--- src/rtl/cpu_pkg.sv ---
// Shared types and constants for the instruction fetch stage.
package cpu_pkg;

    // Fetch sequencer states.
    typedef enum logic [1:0] {
        S_IDLE  = 2'd0,
        S_REQ   = 2'd1,
        S_HOLD  = 2'd2,
        S_FAULT = 2'd3
    } fetch_state_t;

    // ADDI x0, x0, 0: the canonical RISC-V no-op.
    localparam logic [31:0] NOP_INSTR = 32'h0000_0013;

    // Sequential fetch increment in bytes.
    localparam int unsigned PC_STEP = 4;

    // A fetch target must be word aligned.
    function automatic logic word_misaligned(input logic [1:0] low_bits);
        return (low_bits != 2'b00);
    endfunction

endpackage

--- src/rtl/next_pc_gen.sv ---
// Next-PC selection for the fetch stage: JALR target, branch/JAL target
// or the sequential successor, plus a misalignment flag for the result.
module next_pc_gen
    import cpu_pkg::*;
#(
    parameter int unsigned ADDR_W = 32
) (
    input  logic [ADDR_W-1:0] instr_pc,
    input  logic              PCsrc,
    input  logic              reg_jump,
    input  logic [31:0]       imm_ext,
    input  logic [ADDR_W-1:0] jalr_target,
    output logic [ADDR_W-1:0] next_pc,
    output logic              misaligned
);

    // reg_jump has priority over PCsrc; JALR clears bit 0 of its target.
    always_comb begin
        next_pc = instr_pc + ADDR_W'(PC_STEP);
        if (reg_jump) begin
            next_pc = jalr_target & ~ADDR_W'(1);
        end else if (PCsrc) begin
            next_pc = instr_pc + imm_ext[ADDR_W-1:0];
        end
        misaligned = word_misaligned(next_pc[1:0]);
    end

endmodule

--- src/rtl/fetch_stage.sv ---
// Instruction fetch stage: owns the PC, fetches from a variable-latency
// instruction memory over req/ack, presents each word over valid/ready and
// advances the PC from the decode unit's control outputs on retirement.
module fetch_stage
    import cpu_pkg::*;
#(
    parameter int unsigned ADDR_W   = 32,
    parameter logic [31:0] RESET_PC = 32'h0000_0000
) (
    input  logic              clk,
    input  logic              rst,
    output logic              imem_req,
    output logic [ADDR_W-1:0] imem_addr,
    input  logic              imem_ack,
    input  logic [31:0]       imem_rdata,
    output logic              instr_valid,
    input  logic              instr_ready,
    output logic [31:0]       instr,
    output logic [ADDR_W-1:0] instr_pc,
    output logic [ADDR_W-1:0] pc_plus4,
    input  logic              PCsrc,
    input  logic              reg_jump,
    input  logic [31:0]       imm_ext,
    input  logic [ADDR_W-1:0] jalr_target,
    output logic              fetch_fault
);

    localparam logic [ADDR_W-1:0] RESET_PC_W = RESET_PC[ADDR_W-1:0];

    fetch_state_t      state;
    logic [ADDR_W-1:0] pc;
    logic [ADDR_W-1:0] next_pc;
    logic              next_misaligned;

    // The address bus is the PC register itself; it only matters while imem_req=1.
    assign imem_addr = pc;

    next_pc_gen #(
        .ADDR_W (ADDR_W)
    ) u_next_pc_gen (
        .instr_pc    (instr_pc),
        .PCsrc       (PCsrc),
        .reg_jump    (reg_jump),
        .imm_ext     (imm_ext),
        .jalr_target (jalr_target),
        .next_pc     (next_pc),
        .misaligned  (next_misaligned)
    );

    // Fetch sequencer with all handshake outputs registered alongside the state.
    always_ff @(posedge clk) begin
        if (rst) begin
            state       <= S_IDLE;
            pc          <= RESET_PC_W;
            instr       <= NOP_INSTR;
            instr_pc    <= RESET_PC_W;
            pc_plus4    <= RESET_PC_W + ADDR_W'(PC_STEP);
            instr_valid <= 1'b0;
            imem_req    <= 1'b0;
            fetch_fault <= 1'b0;
        end else begin
            case (state)
                S_IDLE: begin
                    state    <= S_REQ;
                    imem_req <= 1'b1;
                end
                S_REQ: begin
                    if (imem_ack) begin
                        instr       <= imem_rdata;
                        instr_pc    <= pc;
                        pc_plus4    <= pc + ADDR_W'(PC_STEP);
                        instr_valid <= 1'b1;
                        imem_req    <= 1'b0;
                        state       <= S_HOLD;
                    end
                end
                S_HOLD: begin
                    if (instr_ready) begin
                        instr_valid <= 1'b0;
                        if (next_misaligned) begin
                            fetch_fault <= 1'b1;
                            state       <= S_FAULT;
                        end else begin
                            pc       <= next_pc;
                            imem_req <= 1'b1;
                            state    <= S_REQ;
                        end
                    end
                end
                S_FAULT: begin
                    instr_valid <= 1'b0;
                    imem_req    <= 1'b0;
                    fetch_fault <= 1'b1;
                end
                default: begin
                    state       <= S_IDLE;
                    instr_valid <= 1'b0;
                    imem_req    <= 1'b0;
                end
            endcase
        end
    end

endmodule
--- config.mk ---
export PLATFORM = ihp-sg13g2
export DESIGN_NAME = fetch_stage
export DESIGN_NICKNAME = d
export VERILOG_FILES = /design/src/rtl/cpu_pkg.sv /design/src/rtl/next_pc_gen.sv /design/src/rtl/fetch_stage.sv
export SDC_FILE = /design/constraint.sdc
export NUM_CORES = 1
export LEC_CHECK = 0
export BUFFER_PORTS_ARGS = -buffer_cell sg13g2_buf_2
export CAP_MARGIN = 20
export CORE_MARGIN = 18
export CORE_UTILIZATION = 56
export DETAILED_ROUTE_END_ITERATION = 8
export HOLD_SLACK_MARGIN = 0.02
export PLACE_DENSITY_LB_ADDON = 0.2
export SYNTH_ARGS = -nofsm -noshare
export SYNTH_HDL_FRONTEND = slang
export SYNTH_HIERARCHICAL = 1
export SYNTH_SLANG_ARGS = --single-unit
--- constraint.sdc ---
create_clock -name clk -period 3.24 [get_ports clk]
set_clock_uncertainty 0.2 [all_clocks]
set_input_delay 0.324 -clock clk [delete_from_list [all_inputs] [get_ports clk]]
set_output_delay 0.324 -clock clk [all_outputs]
set_load 0.02 [all_outputs]
## Word-level counts from Yosys, hierarchy flattened

Cells that the tools add are included.

| cells by class | value |
|---|---|
| add/subtract/negate cells | 3 |
| eq/ne operators | 7 |
| muxes and demuxes | 16 |
| bitwise operators | 1 |
| reduce and logical (&&, ||, !) cells | 11 |

Operators with widths:

| cell | number |
|---|---|
| 32-bit by 3-bit adder with 32-bit output, second input constant | 2 |
| 32-bit two-way mux | 2 |
| 32-bit adder | 1 |
| 3-bit AND reduction | 5 |
| 2-bit inequality test, second input constant | 4 |
| 1-bit two-way mux | 7 |
| 2-bit two-way mux | 3 |
| 2-bit one-hot mux with 3 select lines | 1 |
| 3-bit nonzero test | 2 |
| 2-bit equality test, second input constant | 2 |
| 1-bit one-hot mux with 4 select lines | 1 |
| 2-bit nonzero test | 2 |
| 1-bit one-hot mux with 3 select lines | 1 |
| 2-bit by 1-bit equality test with 1-bit output, second input constant | 1 |
| 2-bit zero test | 1 |
| 1-bit one-hot mux with 2 select lines | 1 |
| 2-bit AND reduction | 1 |
| 1-bit NOT | 1 |

| word-level totals | value |
|---|---|
| register bits | 133 |
| input bits | 102 |
| output and inout port bits | 131 |
| word-level logic and storage cells | 46 |

## Longest topological paths before layout

Gate-level depths: netlist of run 1.

| logic depth | value |
|---|---|
| depth after elaboration | 7 |
| gate-level depth with buffers | 15 |

## Cells and area by module

Netlist of run 1, hierarchy kept.

By module, submodules not included:

| module | instances | cells an instance | area each (µm²) | seq. area each (µm²) |
|---|---|---|---|---|
| fetch_stage | 1 | 712 | 11,717.4 | 6,417.5 |
| next_pc_gen | 1 | 519 | 5,168.8 | 0.0 |

## Least setup slack after synthesis of run 1

No wires, ideal clock.

| timing | value |
|---|---|
| path type | reg2reg |
| start | reg instr_pc[2] |
| end | reg pc[31], in the netlist imem_addr[31] |
| data arrival time | 2.265 ns |
| data required time | 2.914 ns |
| slack | 0.649 ns |
| stages on the path, launching flop included | 16 |
| cell sequence | dfrbpq_1 buf_16 and4_2 nand4_1 nor4_2 and4_1 nand4_1 nor3_2 and3_2 nand3_1 inv_1 nand3_1 and2_1 a221oi_1 nand2_1 a21oi_1 |

| on the way | value |
|---|---|
| word-level cells in the longest chain between the ends | 3 |

RTL lines:

| what | line | text |
|---|---|---|
| start: declaration | fetch_stage.sv:19 | `output logic [ADDR_W-1:0] instr_pc,` |
| start signal: assignment | fetch_stage.sv:70 | `instr_pc <= pc;` |
| 32-bit by 3-bit adder with 32-bit output or 32-bit adder (tied branches) | next_pc_gen.sv:19, next_pc_gen.sv:23 |  |
| 32-bit two-way mux * | next_pc_gen.sv:22 | `end else if (PCsrc) begin` |
| 32-bit two-way mux * | next_pc_gen.sv:20 | `if (reg_jump) begin` |
| via next_pc[31] | fetch_stage.sv:32 | `logic [ADDR_W-1:0] next_pc;` |
| end signal: assignment | fetch_stage.sv:84 | `pc <= next_pc;` |
| end: declaration | fetch_stage.sv:31 | `logic [ADDR_W-1:0] pc;` |

Mark *: on every way through the listed nets, which the timed path passes. The rest lies on a longest branch.
A chain may end at the register's enable or synchronous reset.

## Worst setup path after layout of run 1

Ends and elaborated chain as after synthesis.

==> flow_summary.json, run 1 <==
{
  "status": "finished, violations left",
  "violations": "max-fanout violations",
  "ant_nets": 0,
  "netlist_area_mm2": 0.01689,
  "gr-total-overflow": 0,
  "drc": 0,
  "synth_area_leader_cell": "dfrbpq_1",
  "core_area_mm2": 0.02947,
  "rows": 45,
  "crit_fanout": 6,
  "syn_to_final_growth_pct": 28.33,
  "cpLargestDelayFamily": "simple AND/OR/NAND/NOR gates",
  "peakVddDrop_mv": 6.655,
  "initial_core_util_pct": 57.29,
  "cts_resized": 0,
  "rsz0062_at_grt": "no",
  "r2r_slack_ns": 0.39,
  "rr_endpoint": "imem_addr[31]$_SDFFE_PP0P_",
  "dr.first_iter.drc_count": 753,
  "tap_cells": 0,
  "vias": 9886,
  "grt_max_degree": 17,
  "postCtsHoldBufs": 38,
  "setup_slack_ns": 0.3881,
  "htreeDepth": 5,
  "cap_violations": 0,
  "hold_path_class": "input port to flip-flop",
  "die_w_um": 209.7,
  "slowest_stage": "and4_1",
  "gp_congestion": 0.5721,
  "first_pass_iters": 5,
  "netlist_instances": 1231,
  "synth.distinct_cells": 38,
  "path_buf_inv": 1,
  "grt_first_pass_wirelength_mm": 67.02,
  "r2r-start": "instr_pc[2]$_SDFFE_PP0P_",
  "pre_cts_ws_ns": 0.4297,
  "arrival_ns": 2.89,
  "cts_buffer_depth": 3,
  "fin_crit_ns": 2.852,
  "ys.flop_type": "dfrbpq_1",
  "wl_per_cell_um": 25.91,
  "syn_avg_cell_area_um2": 13.72,
  "clk_latency_ns": 0.37,
  "max_stage_delay_ns": 0.26,
  "worstMarginPinSlew_ns": 0.4500,
  "layout-drive-gt1-share_pct": 18.25,
  "drv_fanout": 1,
  "critPathKind": "flip-flop to flip-flop",
  "worstPathCellList": "and4_2 > nand4_1 > nor4_2 > and4_1 > nand4_1 > nor3_2 > and3_2 > nand3_1 > inv_1 > nand3_1 > and2_1 > a221oi_1 > nand2_1 > a21oi_1",
  "leakage_nw": 624.5,
  "worstHoldStart": "jalr_target[13]",
  "placed_area_mm2": 0.01953,
  "die_h_um": 209.7,
  "p_comb_share_pct": 8.5,
  "grt_usage_pct": 12.96,
  "ys_warn_count": 4,
  "p_seq_share_pct": 47.8,
  "ios": 233,
  "synth-seq-cells": 131,
  "cts_inserted_buffers": 49,
  "hold_ws_ns": 0.03298,
  "synth-seq-area-share_pct": 38.00,
  "power.internal_mw": 3.882,
  "synthTopCellsByCount": "nand2_1, a21oi_1, dfrbpq_1, o21ai_1, buf_1",
  "wl_mm": 43.45,
  "die-area_mm2": 0.04395,
  "hold_violations": 0,
  "cts_tree": "done",
  "required_ns": 3.28,
  "viasPerCell": 5.895,
  "cts_sinks": 131,
  "hpwl_mm": 33.31,
  "finalSetupTns_ns": 0,
  "switching_share_pct": 18.35,
  "holdPathEnd": "imem_addr[13]$_SDFFE_PP0P_",
  "slew-limit-headroom_pct": 82.05,
  "synthTopCellsByArea": "dfrbpq_1, nand2_1, a21oi_1",
  "postLayoutCellArea_mm2": 0.02167,
  "layout.nets": 1778,
  "path_clk_slew_ns": 0.03,
  "period_share_pct": 88.02,
  "setup_violations": 0,
  "power_density_mw_per_mm2": 219.4,
  "antenna_found_initial": 0,
  "maxSlewViolCount": 0,
  "r2r_cells": 14,
  "grt_pass1_vias": 9732,
  "start_kind": "flip-flop",
  "cp-end-kind": "flip-flop",
  "cts_setup_buffers": 0,
  "yosysMostFrequentCell": "nand2_1",
  "diodes": 0,
  "switchingPower_mw": 0.8724,
  "post-synth-top-area-fraction_pct": 38.00,
  "root_buffer": "buf_8",
  "fmax_mhz": 350.6,
  "port_buffers": 231,
  "hold_depth": 5,
  "clkPwrFrac_pct": 43.6
}
[layout by cell type, fill, tap and decap left out, types with 10 or more instances in the layout]
| cell type | count |
|---|---|
| or2_1 | 31 |
| and4_1 | 15 |
| nor3_1 | 29 |
| buf_2 | 231 |
| and2_1 | 17 |
| nand4_1 | 17 |
| xnor2_1 | 49 |
| a221oi_1 | 10 |
| nor4_2 | 13 |
| nand3_1 | 38 |
| nor4_1 | 22 |
| a22oi_1 | 13 |
| a21o_1 | 11 |
| nand2_1 | 253 |
| dlygate4sd3_1 | 38 |
| a21oi_1 | 162 |
| buf_1 | 115 |
| nand2b_1 | 19 |
| buf_8 | 33 |
| buf_16 | 16 |
| tiehi | 131 |
| inv_1 | 47 |
| nor2_1 | 75 |
| xor2_1 | 28 |
| o21ai_1 | 78 |
| dfrbpq_1 | 131 |
[power groups by stage]
stage	Combinational, mW	Clock (mW)	Sequential, mW
after global routing	0.446	2.16	2.28
after global placement	0.360	0	2.29
after detailed placement	0.366	0	2.29
after CTS	0.397	2.08	2.27
final	0.406	2.08	2.27
after floorplan	0.205	0	2.31
[routing by layer]
layer / global-route usage [%] / wire (µm) / part of all wire (%)
Metal2: 33.47 / 22630 / 52
Metal3: 19.55 / 18490 / 43
Metal4: 0.4603 / 2279 / 5.2
Metal5: 0 / 54 / 0.12
[how the worst max path moves through the flow]
stage | slack, ns | start | end | cells after the start
floorplan | 0.65 | instr_pc[2]$_SDFFE_PP0P_ | imem_addr[31]$_SDFFE_PP0P_ | 15
global placement | 0.48 | imm_ext[0] | imem_addr[31]$_SDFFE_PP0P_ | 15
detailed placement | 0.43 | instr_pc[2]$_SDFFE_PP0P_ | imem_addr[31]$_SDFFE_PP0P_ | 14
CTS | 0.40 | instr_pc[2]$_SDFFE_PP0P_ | imem_addr[31]$_SDFFE_PP0P_ | 14
global route | 0.12 | instr_pc[2]$_SDFFE_PP0P_ | imem_addr[31]$_SDFFE_PP0P_ | 14
finish | 0.39 | instr_pc[2]$_SDFFE_PP0P_ | imem_addr[31]$_SDFFE_PP0P_ | 14
[kinds of logic after synthesis]
| kind of cell | synth area share, % |
|---|---|
| AOI/OAI and AO/OA | 15.93 |
| xor gates and xnor gates | 6.619 |
| buffers and inverters | 8.703 |
| DFF | 38.00 |
| muxes | 0.8703 |
| other | 0.04298 |
| and+or+nand+nor | 29.83 |
[flip-flops by register name, summed over array words and instances, names as in the netlist]
| signal | flops |
|---|---|
| pc_plus4 | 30 |
| imem_addr | 32 |
| instr | 32 |
| instr_pc | 32 |
| imem_req | 1 |
| fetch_fault | 1 |
| state | 2 |
| instr_valid | 1 |
[stage by stage]
stage | utilization, % | cells | power, mW
detailed placement | 66.26 | 1587 | 2.656
global placement | 66.26 | 1587 | 2.648
floorplan | - | 1361 | 2.514
global route | 73.52 | 1677 | 4.883
finish | 73.52 | 1677 | 4.755
CTS | 73.52 | 1677 | 4.750
[worst min-delay path, cell delays in order]
cell,delay [ns]
buf_2,0.06
nand2_1,0.04
o21ai_1,0.05
nand2_1,0.04
a21oi_1,0.05
[layout make-up]
class / count / area [µm²]
Clock buffer: 49 / 1504
Clock inverter: 3 / 16.33
Fill cell: 1387 / 7804
Inverter: 44 / 239.5
Multi-Input combinational cell: 935 / 8992
Sequential cell: 131 / 6418
Tie cell: 131 / 950.7
Timing Repair Buffer: 384 / 3551
Power figures use the tool's default switching activity.
==> run 2, diff against run 1 <==
--- a/config.mk
+++ b/config.mk
@@ -8,7 +8,8 @@
 export BUFFER_PORTS_ARGS = -buffer_cell sg13g2_buf_2
 export CAP_MARGIN = 20
 export CORE_MARGIN = 18
-export CORE_UTILIZATION = 56
+export CORE_UTILIZATION = 51
+export CTS_BUF_LIST = sg13g2_buf_16
 export DETAILED_ROUTE_END_ITERATION = 8
 export HOLD_SLACK_MARGIN = 0.02
 export PLACE_DENSITY_LB_ADDON = 0.2
==> constraint.sdc (replaced) <==
create_clock -name clk -period 2.6 [get_ports clk]
set_clock_uncertainty 0.2 [all_clocks]
set_input_delay 0.26 -clock clk [delete_from_list [all_inputs] [get_ports clk]]
set_output_delay 0.26 -clock clk [all_outputs]
set_load 0.02 [all_outputs]
==> run 2 against run 1 <==
Compared with the run above: the run still ends with max-fanout violations unresolved; utilization shrank 3.4 points; worst setup slack lost 0.27 ns; cell count grew 1.4%; sequential cell count is the same; first-iteration DRC count shrank 21%; hold slack gained 0.016 ns; critical path depth grew 1; non-clock buffer count grew 23; critical endpoint unchanged; wire length grew 2.0%; clock power grew 75%; sequential power grew 25%.
==> flow_summary.json, run 2 (synthesis results as in run 1) <==
{
  "status": "finished, violations left",
  "violations": "max-fanout violations",
  "initial_core_util_pct": 52.39,
  "placed_area_mm2": 0.01966,
  "clk_latency_ns": 0.28,
  "gr-total-overflow": 0,
  "diodes": 0,
  "root_buffer": "buf_16",
  "crit_fanout": 3,
  "final_common_cell": "nand2_1",
  "finalSetupTns_ns": 0,
  "arrival_ns": 2.44,
  "mostFrequentLayoutCells": "nand2_1, buf_2, a21oi_1, tiehi, dfrbpq_1",
  "core_area_mm2": 0.03223,
  "layout-drive-gt1-share_pct": 19.00,
  "cp-end-kind": "flip-flop",
  "drt-metal2-wl_mm": 23.37,
  "wl_metal4_mm": 2.212,
  "cts_inserted_buffers": 49,
  "wl_mm": 44.32,
  "drc": 0,
  "vias": 10050,
  "hold_path_class": "input port to flip-flop",
  "viasPerCell": 5.909,
  "syn_to_final_growth_pct": 33.77,
  "grt_pass1_vias": 9718,
  "gp_congestion": 0.5539,
  "critPathKind": "flip-flop to flip-flop",
  "cts_buffer_depth": 3,
  "postLayoutCellArea_mm2": 0.02259,
  "fin_crit_ns": 2.486,
  "cts_sinks": 131,
  "cts_tree": "done",
  "hold_violations": 0,
  "hpwl_mm": 34.31,
  "period_share_pct": 95.63,
  "layout.nets": 1801,
  "peakVddDrop_mv": 8.325,
  "leakage_nw": 757.4,
  "grt_usage_pct": 12.15,
  "antenna_found_initial": 0,
  "die_h_um": 218.0,
  "rows": 47,
  "r2r_slack_ns": 0.11,
  "maxSlewViolCount": 0,
  "drv_fanout": 1,
  "fmax_mhz": 402.2,
  "regArea_mm2": 0.006419,
  "slew-limit-headroom_pct": 80.38,
  "grt_max_degree": 17,
  "rsz0062_at_grt": "yes",
  "power_mw": 6.983,
  "ant_nets": 0,
  "htreeDepth": 5,
  "fillerInstances": 1574,
  "ios": 233,
  "tap_cells": 0,
  "port_buffers": 231,
  "power_density_mw_per_mm2": 309.1,
  "wl_per_cell_um": 26.07,
  "start_kind": "flip-flop",
  "die-area_mm2": 0.04751,
  "grt_first_pass_wirelength_mm": 67.35,
  "multiInputGateArea_mm2": 0.009007,
  "die_w_um": 218.0,
  "dr_wl_metal3_mm": 18.73,
  "cap_violations": 0,
  "dr.first_iter.drc_count": 598,
  "setup_violations": 0,
  "worstMarginPinSlew_ns": 0.4919,
  "path_clk_slew_ns": 0.02,
  "required_ns": 2.55,
  "first_pass_iters": 4
}
## run 2: metrics by stage
step	hold WS [ns]	setup slack, ns	utilization (%)	instances
3_5_place_dp	0.07826	-0.07440	60.98	1602
5_1_grt	0.03956	-0.06129	70.08	1700
3_3_place_gp	0.07482	0.06625	60.98	1602
2_1_floorplan	0.1222	0.008694	-	1361
6_report	0.04864	0.1136	70.08	1700
4_1_cts	0.02292	0.01250	69.77	1690
## run 2: what timing repair did
action | CTS | global route
setup buffers | 0 | 10
hold buffers | 36 | 0
gates resized for setup | 1 | 6
hold endpoints to repair | 33 | 0
setup endpoints to repair | 1 | 8
pin swaps | 0 | 18
## run 2: path summary, 6_finish.rpt
path              cells after the start                          to                      from
setup / recovery                     15  imem_addr[31]$_SDFFE_PP0P_  instr_pc[2]$_SDFFE_PP0P_
setup reg to reg                     15  imem_addr[31]$_SDFFE_PP0P_  instr_pc[2]$_SDFFE_PP0P_
hold reg to reg                       2    fetch_fault$_SDFFE_PP0P_  fetch_fault$_SDFFE_PP0P_
hold / removal                        5  imem_addr[20]$_SDFFE_PP0P_           jalr_target[20]
## run 2: final cells by class
class	instances	share of cell area (%)
clock buffer	49	9.839
clock inverter	3	0.07229
inverter	44	1.060
multi-input combinational	935	39.87
sequential	131	28.42
tie	131	4.209
timing repair buffer	407	16.53
## run 2: worst max-delay path: stages, from the launching register on
cell and delay (ns):
dfrbpq_1 0.18, and4_2 0.21, nand4_1 0.09, buf_2 0.12, nor4_2 0.12, and4_1 0.20
nand4_1 0.16, nor3_2 0.14, and3_2 0.20, nand3_1 0.15, inv_1 0.06, nand3_1 0.10
and2_1 0.11, a221oi_1 0.16, nand2_1 0.10, a21oi_1 0.07
## run 2: layer usage
metal / GRT usage, % / up-vias / share of wire [%]
Metal1: - / 5070 / -
Metal2: 31.45 / 4625 / 53
Metal3: 18.22 / 347 / 42
Metal4: 0.4917 / 3 / 5.0
Metal5: 0 / - / 0.027
## run 2: power breakdown
group	switching, mW	internal [mW]	total [mW]
clock network	0.913	2.73	3.64
registers	0.0289	2.81	2.84
logic	0.298	0.209	0.507
total	1.24	5.74	6.98
